## config.mk

```make
export PLATFORM = asap7
export DESIGN_NAME = fetch_unit_flat
export DESIGN_NICKNAME = d
export VERILOG_FILES = /design/src/rtl/cpu_pkg.sv /design/src/rtl/fetch_unit_if.sv /design/src/rtl/br_target_calc.sv /design/src/rtl/fetch_unit.sv /design/src/flat_wrapper.sv
export SDC_FILE = /design/constraint.sdc
export NUM_CORES = 1
export LEC_CHECK = 0
export BUFFER_PORTS_ARGS = -buffer_cell BUFx2_ASAP7_75t_R
export CAP_MARGIN = 25
export CORE_ASPECT_RATIO = 1.5
export CORE_MARGIN = 1
export CORE_UTILIZATION = 40
export CORNER = BC
export CTS_CLUSTER_DIAMETER = 25
export DETAILED_ROUTE_END_ITERATION = 12
export PLACE_DENSITY = 0.64
export RECOVER_POWER = 100
export SKIP_LAST_GASP = 1
export SYNTH_ARGS = -nofsm -noshare
export SYNTH_HDL_FRONTEND = slang
export SYNTH_HIERARCHICAL = 1
export SYNTH_MINIMUM_KEEP_SIZE = 0
export SYNTH_SLANG_ARGS = --single-unit
```

## constraint.sdc

```tcl
# times in ps, capacitances in fF
create_clock -name clk -period 1297 [get_ports clk]
set_input_delay 259.4 -clock clk [delete_from_list [all_inputs] [get_ports clk]]
set_output_delay 259.4 -clock clk [all_outputs]
set_load 3 [all_outputs]
```

## src/rtl/cpu_pkg.sv

```systemverilog
// Shared fetch-stage definitions: PC width, branch-select encodings and fetch FSM states.
package cpu_pkg;
  localparam int PC_W = 16;

  localparam logic [1:0] BR_BL     = 2'b00;
  localparam logic [1:0] BR_COND   = 2'b01;
  localparam logic [1:0] BR_UNCOND = 2'b10;
  localparam logic [1:0] BR_SEQ    = 2'b11;

  localparam logic [1:0] ST_REQ  = 2'd0;
  localparam logic [1:0] ST_WAIT = 2'd1;
  localparam logic [1:0] ST_HAVE = 2'd2;
endpackage

```

## src/rtl/fetch_unit_if.sv

```systemverilog
// Instruction memory channel: valid/ready request plus in-order, variable-latency response.
interface fetch_unit_if;
  import cpu_pkg::*;
  logic            imem_req_valid;
  logic            imem_req_ready;
  logic [PC_W-1:0] imem_req_addr;
  logic            imem_rsp_valid;
  logic [15:0]     imem_rsp_data;

  modport master (output imem_req_valid, imem_req_addr,
                  input  imem_req_ready, imem_rsp_valid, imem_rsp_data);
  modport slave  (input  imem_req_valid, imem_req_addr,
                  output imem_req_ready, imem_rsp_valid, imem_rsp_data);
endinterface

```

## src/rtl/br_target_calc.sv

```systemverilog
// Combinational branch decision, PC-relative target and BL link address.
module br_target_calc
  import cpu_pkg::*;
#(
  parameter logic [PC_W-1:0] PC_BIAS = 16'd2
) (
  input  logic            redirect_valid,
  input  logic [1:0]      brSel,
  input  logic            brEx,
  input  logic [PC_W-1:0] br_pc,
  input  logic [15:0]     br_instr,
  input  logic [PC_W-1:0] brx_target,
  output logic            taken,
  output logic [PC_W-1:0] target,
  output logic [PC_W-1:0] link_addr
);
  logic [PC_W-1:0] base;
  logic            unused_instr_hi;

  assign base            = br_pc + PC_BIAS;
  assign link_addr       = br_pc + 16'd1;
  assign taken           = redirect_valid & (brEx | (brSel != BR_SEQ));
  assign unused_instr_hi = ^br_instr[15:11];

  // BX overrides brSel; all sums wrap modulo 2^16.
  always_comb begin
    target = base;
    if (brEx) begin
      target = brx_target;
    end else begin
      case (brSel)
        BR_COND:   target = base + {{8{br_instr[7]}}, br_instr[7:0]};
        BR_UNCOND: target = base + {{5{br_instr[10]}}, br_instr[10:0]};
        BR_BL:     target = base + {{10{br_instr[5]}}, br_instr[5:0]};
        default:   target = base;
      endcase
    end
  end
endmodule

```

## src/rtl/fetch_unit.sv

```systemverilog
// Fetch stage: owns the PC, fetches one halfword at a time and hands PC/instr to decode.
module fetch_unit
  import cpu_pkg::*;
#(
  parameter logic [PC_W-1:0] RESET_PC = 16'h0000,
  parameter logic [PC_W-1:0] PC_BIAS  = 16'd2
) (
  input  logic            clk,
  input  logic            reset,
  fetch_unit_if.master    imem,
  output logic            instr_valid,
  input  logic            instr_ready,
  output logic [PC_W-1:0] PC,
  output logic [15:0]     instr,
  input  logic            redirect_valid,
  input  logic [1:0]      brSel,
  input  logic            brEx,
  input  logic [PC_W-1:0] br_pc,
  input  logic [15:0]     br_instr,
  input  logic [PC_W-1:0] brx_target,
  output logic [PC_W-1:0] link_addr,
  output logic [1:0]      state_dbg
);
  // Handshakes: a transfer happens on a rising edge where valid & ready are both 1;
  // a valid source holds its payload stable until that edge (redirect may replace the request).
  logic [1:0]      state;
  logic [PC_W-1:0] fetch_pc;
  logic [PC_W-1:0] req_pc;
  logic            drop;
  logic            started;
  logic            taken;
  logic [PC_W-1:0] target;
  logic            req_fire;

  br_target_calc #(.PC_BIAS(PC_BIAS)) u_br (
    .redirect_valid (redirect_valid),
    .brSel          (brSel),
    .brEx           (brEx),
    .br_pc          (br_pc),
    .br_instr       (br_instr),
    .brx_target     (brx_target),
    .taken          (taken),
    .target         (target),
    .link_addr      (link_addr)
  );

  // started keeps the request low until the first edge after reset release.
  assign imem.imem_req_valid = started && (state == ST_REQ);
  assign imem.imem_req_addr  = fetch_pc;
  assign req_fire            = imem.imem_req_valid && imem.imem_req_ready;
  assign instr_valid         = (state == ST_HAVE);
  assign state_dbg           = state;

  always_ff @(posedge clk or negedge reset) begin
    if (!reset) begin
      state    <= ST_REQ;
      fetch_pc <= RESET_PC;
      req_pc   <= '0;
      drop     <= 1'b0;
      started  <= 1'b0;
      PC       <= '0;
      instr    <= '0;
    end else begin
      started <= 1'b1;
      if (taken) begin
        fetch_pc <= target;
        case (state)
          ST_REQ: begin
            // An accepted request still owes a response, which must be squashed.
            if (req_fire) begin
              req_pc <= fetch_pc;
              drop   <= 1'b1;
              state  <= ST_WAIT;
            end
          end
          ST_WAIT: begin
            if (imem.imem_rsp_valid) begin
              drop  <= 1'b0;
              state <= ST_REQ;
            end else begin
              drop  <= 1'b1;
            end
          end
          default: state <= ST_REQ;
        endcase
      end else begin
        case (state)
          ST_REQ: begin
            if (req_fire) begin
              req_pc <= fetch_pc;
              state  <= ST_WAIT;
            end
          end
          ST_WAIT: begin
            if (imem.imem_rsp_valid) begin
              if (drop) begin
                drop  <= 1'b0;
                state <= ST_REQ;
              end else begin
                PC    <= req_pc;
                instr <= imem.imem_rsp_data;
                state <= ST_HAVE;
              end
            end
          end
          ST_HAVE: begin
            if (instr_ready) begin
              fetch_pc <= PC + 16'd1;
              state    <= ST_REQ;
            end
          end
          default: state <= ST_REQ;
        endcase
      end
    end
  end
endmodule

```

## src/flat_wrapper.sv

```systemverilog
// flat-port wrapper written by rule: the top's interface ports become plain ports
module fetch_unit_flat import cpu_pkg::*;
#(
  parameter logic [PC_W-1:0] RESET_PC = 16'h0000,
  parameter logic [PC_W-1:0] PC_BIAS  = 16'd2
)
  (clk, reset, instr_valid, instr_ready, PC, instr, redirect_valid, brSel, brEx, br_pc, br_instr, brx_target, link_addr, state_dbg, imem_imem_req_valid, imem_imem_req_addr, imem_imem_req_ready, imem_imem_rsp_valid, imem_imem_rsp_data);
  fetch_unit_if imem_i ();
  input  logic clk;
  input  logic reset;
  output logic instr_valid;
  input  logic instr_ready;
  output logic [PC_W-1:0] PC;
  output logic [15:0] instr;
  input  logic redirect_valid;
  input  logic [1:0] brSel;
  input  logic brEx;
  input  logic [PC_W-1:0] br_pc;
  input  logic [15:0] br_instr;
  input  logic [PC_W-1:0] brx_target;
  output logic [PC_W-1:0] link_addr;
  output logic [1:0] state_dbg;
  output wire logic [$bits(imem_i.imem_req_valid)-1:0] imem_imem_req_valid;
  output wire logic [$bits(imem_i.imem_req_addr)-1:0] imem_imem_req_addr;
  input wire logic [$bits(imem_i.imem_req_ready)-1:0] imem_imem_req_ready;
  input wire logic [$bits(imem_i.imem_rsp_valid)-1:0] imem_imem_rsp_valid;
  input wire logic [$bits(imem_i.imem_rsp_data)-1:0] imem_imem_rsp_data;
  assign imem_imem_req_valid = imem_i.imem_req_valid;
  assign imem_imem_req_addr = imem_i.imem_req_addr;
  assign imem_i.imem_req_ready = imem_imem_req_ready;
  assign imem_i.imem_rsp_valid = imem_imem_rsp_valid;
  assign imem_i.imem_rsp_data = imem_imem_rsp_data;
  fetch_unit #(.RESET_PC(RESET_PC), .PC_BIAS(PC_BIAS)) u_core (.clk(clk), .reset(reset), .imem(imem_i), .instr_valid(instr_valid), .instr_ready(instr_ready), .PC(PC), .instr(instr), .redirect_valid(redirect_valid), .brSel(brSel), .brEx(brEx), .br_pc(br_pc), .br_instr(br_instr), .brx_target(brx_target), .link_addr(link_addr), .state_dbg(state_dbg));
endmodule
```

==> results of run 1 <==
-- layout by cell type (no fill, tap or decap), drive strengths merged, types with 3 or more instances in the layout --
cell	instances
AO31	5
NAND3	6
OA21	45
OAI21	16
OR5	6
AND2	51
XNOR2	27
OA22	3
AND5	5
XOR2	12
AOI221	3
NOR2	13
AO22	6
BUF	151
AOI22	6
OA211	9
AOI21	14
AND4	13
NAND2	62
AOI211	5
OR4	10
OR2	11
DFFASRHQN	68
TIEHI	69
AO21	57
AO221	7
AND3	22
OR3	16
MAJ	7
AO32	4
INV	82
-- layout make-up --
class                      count  share of cell area, %
clock inverter                 5                  0.433
sequential                    68                   26.4
tie                           69                   3.09
inverter                      77                   3.45
tap                          128                   3.82
multi-input combinational    451                   51.0
clock buffer                  11                   1.30
timing repair buffer         140                   10.5
-- power by group through the flow --
stage | Sequential, W | Combinational [W] | Clock (W)
finish | 0.000139 | 0.000191 | 0.0000568
global route | 0.000141 | 0.000200 | 0.0000597
CTS | 0.000139 | 0.000192 | 0.0000571
detailed placement | 0.000142 | 0.000192 | 0
global placement | 0.000141 | 0.000191 | 0
floorplan | 0.000137 | 0.000150 | 0
-- flip-flops by register name, indices dropped and copies added (netlist names) --
name	flops
u_core/PC	16
u_core/drop	1
u_core/req_pc	16
u_core/imem.imem_req_addr	16
u_core/instr	16
u_core/state_dbg	2
u_core/started	1
-- layer usage --
layer | part of all wire (%) | track usage [%] | wire length (um) | vias up
M2 | 36 | 17.7 | 680 | 3440
M4 | 6.6 | 1.93 | 123 | 107
M5 | 6.2 | 3.76 | 116 | 0
M1 | - | - | - | 2468
M7 | 0 | 0 | 0 | -
M6 | 0 | 0 | 0 | 0
M3 | 51 | 17.7 | 955 | 311
-- kinds of logic (layout without fill, tap and decap cells) --
kind of cell    after synthesis  after routing
xor+xnor                     39             39
simple gates                216            216
flops                        68             68
other cells                   1             69
fa+ha+maj                     9              9
compound gates              187            187
buf+inv                     115            233
-- how the worst max path moves through the flow --
| stage | to | start | slack (ps) | cells after the start |
|---|---|---|---|---|
| 4_1_cts | link_addr[14] | br_pc[1] | 569 | 8 |
| 3_5_place_dp | link_addr[14] | br_pc[1] | 570 | 8 |
| 2_1_floorplan | link_addr[14] | br_pc[5] | 614 | 8 |
| 3_3_place_gp | link_addr[14] | br_pc[1] | 569 | 8 |
| 5_1_grt | link_addr[14] | br_pc[1] | 537 | 8 |
| 6_report | link_addr[14] | br_pc[1] | 541 | 8 |
-- worst max-delay path: stages --
cell and delay, ps:
BUFx2 28, AND5x1 63, AND3x1 37, AND3x2 25
XNOR2x2 30, NOR2x1 9, AO21x1 18, BUFx2 17
-- metrics by stage --
stage	setup WS (ps)	cell area, um^2	hold WS (ps)	total power [W]	cells
after detailed placement	570	96.3	38.8	0.000333	931
after floorplan	614	85.6	37.2	0.000287	703
after global routing	537	97.6	40.6	0.000400	949
after CTS	569	98.0	38.9	0.000389	947
final	541	97.6	39.1	0.000386	949
after global placement	569	96.0	38.6	0.000332	929
==> flow_metrics.tcl, run 1 <==
set metrics [dict create \
    irDropWorstVdd_mv 0.833 \
    clockBufferDepth 2 \
    cts_tree "done" \
    finalClockSkew_ps 2.85 \
    internal-power_w 0.000234 \
    core_region_area_um2 202 \
    min_from "u_core/imem.imem_req_addr[3]" \
    start_util_pct 41.0 \
    ios 141 \
    synth_comb_area_leader "compound AO/OA/AOI/OAI gates" \
    io_buffers 135 \
    ctsRootBufferMaster "BUFx4" \
    cp-end-kind "primary output" \
    layout.nets 891 \
    ys_types 54 \
    first_pass_iters 3 \
    grt_pass1_vias 5854 \
    cp.required_ps 1038 \
    power_frac_seq_pct 36.0 \
    start_kind "input pin" \
    synth_compound_area_share_pct 26.6 \
    overflow 0 \
    first_iter_violations 141 \
    p_clk_share_pct 14.7 \
    synth_area_leaders "DFFASRHQNx1 31%, NAND2x1 6.6%, AO21x1 5.9%" \
    ys_warn_count 34 \
    slew_violations 0 \
    whs_endpoint "u_core/imem.imem_req_addr[3]" \
    syn2layout_area_growth_pct 18.1 \
    synth.top_cells.by_count "75 x INVx1, 68 x DFFASRHQNx1, 62 x NAND2x1, 56 x AO21x1, 50 x AND2x2" \
    track_usage_pct 8.43 \
    fillers 1134 \
    powerDensity_mw_per_mm2 3960 \
    synth_xor_area_share_pct 7.60 \
    drt-wirelength-per-cell_um 1.98 \
    synthAdderAreaFrac_pct 1.61 \
    multi_input_area_um2 49.8 \
    comb_power_share_pct 49.3 \
    drtAntennaViolNets 0 \
    ys_seq_area_share_pct 31.2 \
    ff2ff_setup_slack_ps 1017 \
    fin_crit_ps 756 \
    finalSetupTns_ps 0 \
    cts-hold-fix-buffers 0 \
    ys.flop_type "DFFASRHQNx1" \
    cts.clk_slew.worst_paths_ps 18 \
    syn_avg_cell_area_um2 0.130 \
    hold_depth 1 \
    fp.dieW_um 13.7 \
    maxCapViolations 0 \
    rsz0062_at_grt "false" \
    hp-class "flop to flop" \
    dp_hpwl_um 1490 \
    num_antenna_cells 0 \
    final_layout_size_suffix_gt1_share_pct 40.9 \
    die_y_um 19.6 \
    synth-simple-area-share_pct 24.9 \
    setup_viol 0 \
    tightest_slew_ps 155 \
    avgViaCountPerCell 6.67 \
    synth_area_um2 82.6 \
    cts_made_buffers 9 \
    clk_latency_ps 47 \
    gp_congestion 0.548 \
    cts_num_sinks 68 \
    sw_frac_of_total_pct 39.4 \
    worstPathMaxFanout 12 \
    fp.dieArea_um2 269 \
    p_switching_w 0.000152 \
    yosysTopAreaCellShare_pct 31.2 \
    cp.arrival_ps 496 \
    yosys.cell_count.top_type "INVx1" \
    routed_wl_um 1880 \
    htreeDepth 3 \
    regArea_um2 25.8 \
    num_vias 6326 \
    p_leak_nw 52.4 \
    slew_headroom_pct 51.6 \
    synth-seq-cells 68 \
    finalHoldViolCount 0 \
    grt_max_degree 69 \
    grt_pass1_wl_um 2920 \
    finish.utilization_pct 48.4 \
    timing.final.crit_share_pct 58.3 \
    post-cts-setup-buffers 0 \
    core.rowCount 64 \
    r2r-end "u_core/req_pc[8]" \
    synth_top_cell_by_area "DFFASRHQNx1" \
    netlist_instances 635 \
    max_clock_freq_mhz 1320 \
    cts_resized 0 \
    ff2ff_path_depth 6 \
    worst-setup-path-type "input pin to primary output" \
    drc_errors 0 \
    status "finished, final reports clean" \
    rr_startpoint "u_core/state_dbg[1]" \
    async_flop_share_pct 100 \
]
No activity file was read; power rests on OpenSTA's default activity.
==> run 2, diff against run 1 <==
clock period = 711 ps   (was 1297 ps; I/O delays follow)
==> flow_metrics.tcl, run 2 (synthesis results as in run 1) <==
set metrics [dict create \
    status "finished, final reports clean" \
    ctsRootBufferMaster "BUFx4" \
    fp.dieW_um 13.7 \
    final_common_cell "BUFx2" \
    cts_tree "done" \
    p_leak_nw 52.8 \
    first_pass_iters 3 \
    grt_pass1_vias 5892 \
    num_antenna_cells 0 \
    drc_errors 0 \
    fillers 1110 \
    final_cell_mix "139 x BUFx2, 77 x INVx1, 69 x TIEHIx1" \
    grt_max_degree 69 \
    setup_viol 0 \
    max_clock_freq_mhz 1930 \
    overflow 0 \
    die_y_um 19.6 \
    post-cts-setup-buffers 0 \
    hp-class "flop to flop" \
    hold_ws_ps 39.2 \
    sw_frac_of_total_pct 37.6 \
    ios 141 \
    clk_latency_ps 47 \
    endpoint "link_addr[14]" \
    powerDensity_mw_per_mm2 7420 \
    timing.final.crit_share_pct 72.7 \
    drt-wirelength-per-cell_um 1.97 \
    io_buffers 135 \
    cp-end-kind "primary output" \
    finalClockSkew_ps 2.88 \
    routedLengthm2_um 683 \
    finalHoldViolCount 0 \
    fin_crit_ps 517 \
    path_delay_family "simple AND/OR/NAND/NOR gates" \
    num_vias 6279 \
    slew_headroom_pct 53.4 \
    p_clk_share_pct 17.3 \
    startpoint "br_pc[1]" \
    crit_cells 8 \
    cp.arrival_ps 375 \
    first_iter_violations 103 \
    avgViaCountPerCell 6.63 \
    rsz0062_at_grt "false" \
    clockBufferDepth 2 \
    routed_wl_um 1870 \
    cts-hold-fix-buffers 0 \
    slew_violations 0 \
    r2r-end "u_core/PC[13]" \
    path_buf_inv 2 \
    cts_num_sinks 68 \
    tightest_slew_ps 149 \
    finalSetupTns_ps 0 \
    cp_cell_sequence "BUFx2 -> AND5x1 -> AND3x1 -> AND3x2 -> XNOR2x2 -> NOR2x1 -> AO21x1 -> BUFx2" \
    path_common_cell "BUFx2" \
    core.rowCount 64 \
    internal-power_w 0.000454 \
    worstPathMaxFanout 12 \
    m3_length_um 952 \
    worst-setup-path-type "input pin to primary output" \
    htreeDepth 3 \
    dp_hpwl_um 1470 \
    maxCapViolations 0 \
    rr_startpoint "u_core/state_dbg[0]" \
    core_region_area_um2 202 \
    cts.clk_slew.worst_paths_ps 16 \
    track_usage_pct 8.38 \
    cts_made_buffers 9 \
    syn2layout_area_growth_pct 18.5 \
    fp.dieArea_um2 269 \
    ff2ff_path_depth 4 \
    drtAntennaViolNets 0 \
    crit_slowest_cell "AND5x1" \
    cp_slowest_stage_delay_ps 62 \
    ff2ff_setup_slack_ps 415 \
    final_layout_size_suffix_gt1_share_pct 40.8 \
    grt_pass1_wl_um 2930 \
    start_kind "input pin" \
    gp_congestion 0.545 \
    irDropWorstVdd_mv 1.55 \
    start_util_pct 41.0 \
    p_switching_w 0.000273 \
    layout.nets 889 \
    comb_power_share_pct 47.7 \
    m4_wirelength_um 112 \
    cts_resized 0 \
    cp.required_ps 569 \
    power_frac_seq_pct 35.0 \
]
-- run 2: cell types whose count changed in the layout (fill, tap and decap cells not counted), sizes merged --
| cell | change |
|---|---|
| BUF | +2 |
| INV | -4 |
-- run 2: area by class of cell --
cell class,count,area (um^2),area share [%]
clock buffer,15,2.04,2.08
clock inverter,1,0.102,0.104
inverter,77,3.37,3.44
multi-input combinational,451,49.8,50.9
sequential,68,25.8,26.3
tap,128,3.73,3.81
tie,69,3.02,3.08
timing repair buffer,138,10.1,10.3
-- run 2: worst min-delay path by stage --
stage	start	to	slack, ps	cells past startpoint
after floorplan	u_core/imem.imem_req_addr[5]	u_core/imem.imem_req_addr[5]	37	1
after global placement	u_core/imem.imem_req_addr[3]	u_core/imem.imem_req_addr[3]	39	1
after detailed placement	u_core/imem.imem_req_addr[3]	u_core/imem.imem_req_addr[3]	39	1
after CTS	u_core/imem.imem_req_addr[3]	u_core/imem.imem_req_addr[3]	39	1
after global routing	u_core/imem.imem_req_addr[3]	u_core/imem.imem_req_addr[3]	40	1
final	u_core/imem.imem_req_addr[3]	u_core/imem.imem_req_addr[3]	39	1
-- run 2: routing by layer --
metal	GRT usage [%]	vias up	share of wire, %
M5	3.66	0	6.4
M1	-	2465	-
M6	0	0	0
M3	17.6	276	51
M4	2.04	98	6.0
M2	17.5	3440	37
M7	0	-	0
-- run 2: power by group through the flow --
stage | registers [W] | logic [W] | clock network [W]
floorplan | 0.000250 | 0.000274 | 0
global placement | 0.000258 | 0.000348 | 0
detailed placement | 0.000259 | 0.000349 | 0
CTS | 0.000255 | 0.000350 | 0.000127
global route | 0.000258 | 0.000364 | 0.000131
finish | 0.000254 | 0.000347 | 0.000126
-- run 2: stage by stage --
| step | cells | worst slack, ps | util [%] | power, W | area [um^2] |
|---|---|---|---|---|---|
| after floorplan | 703 | 196 | - | 0.000524 | 85.6 |
| after global placement | 929 | 179 | 47.6 | 0.000607 | 96.0 |
| after detailed placement | 929 | 179 | 47.6 | 0.000607 | 96.0 |
| after CTS | 945 | 217 | 48.7 | 0.000732 | 98.2 |
| after global routing | 947 | 187 | 48.6 | 0.000752 | 97.9 |
| final | 947 | 194 | 48.6 | 0.000727 | 97.9 |
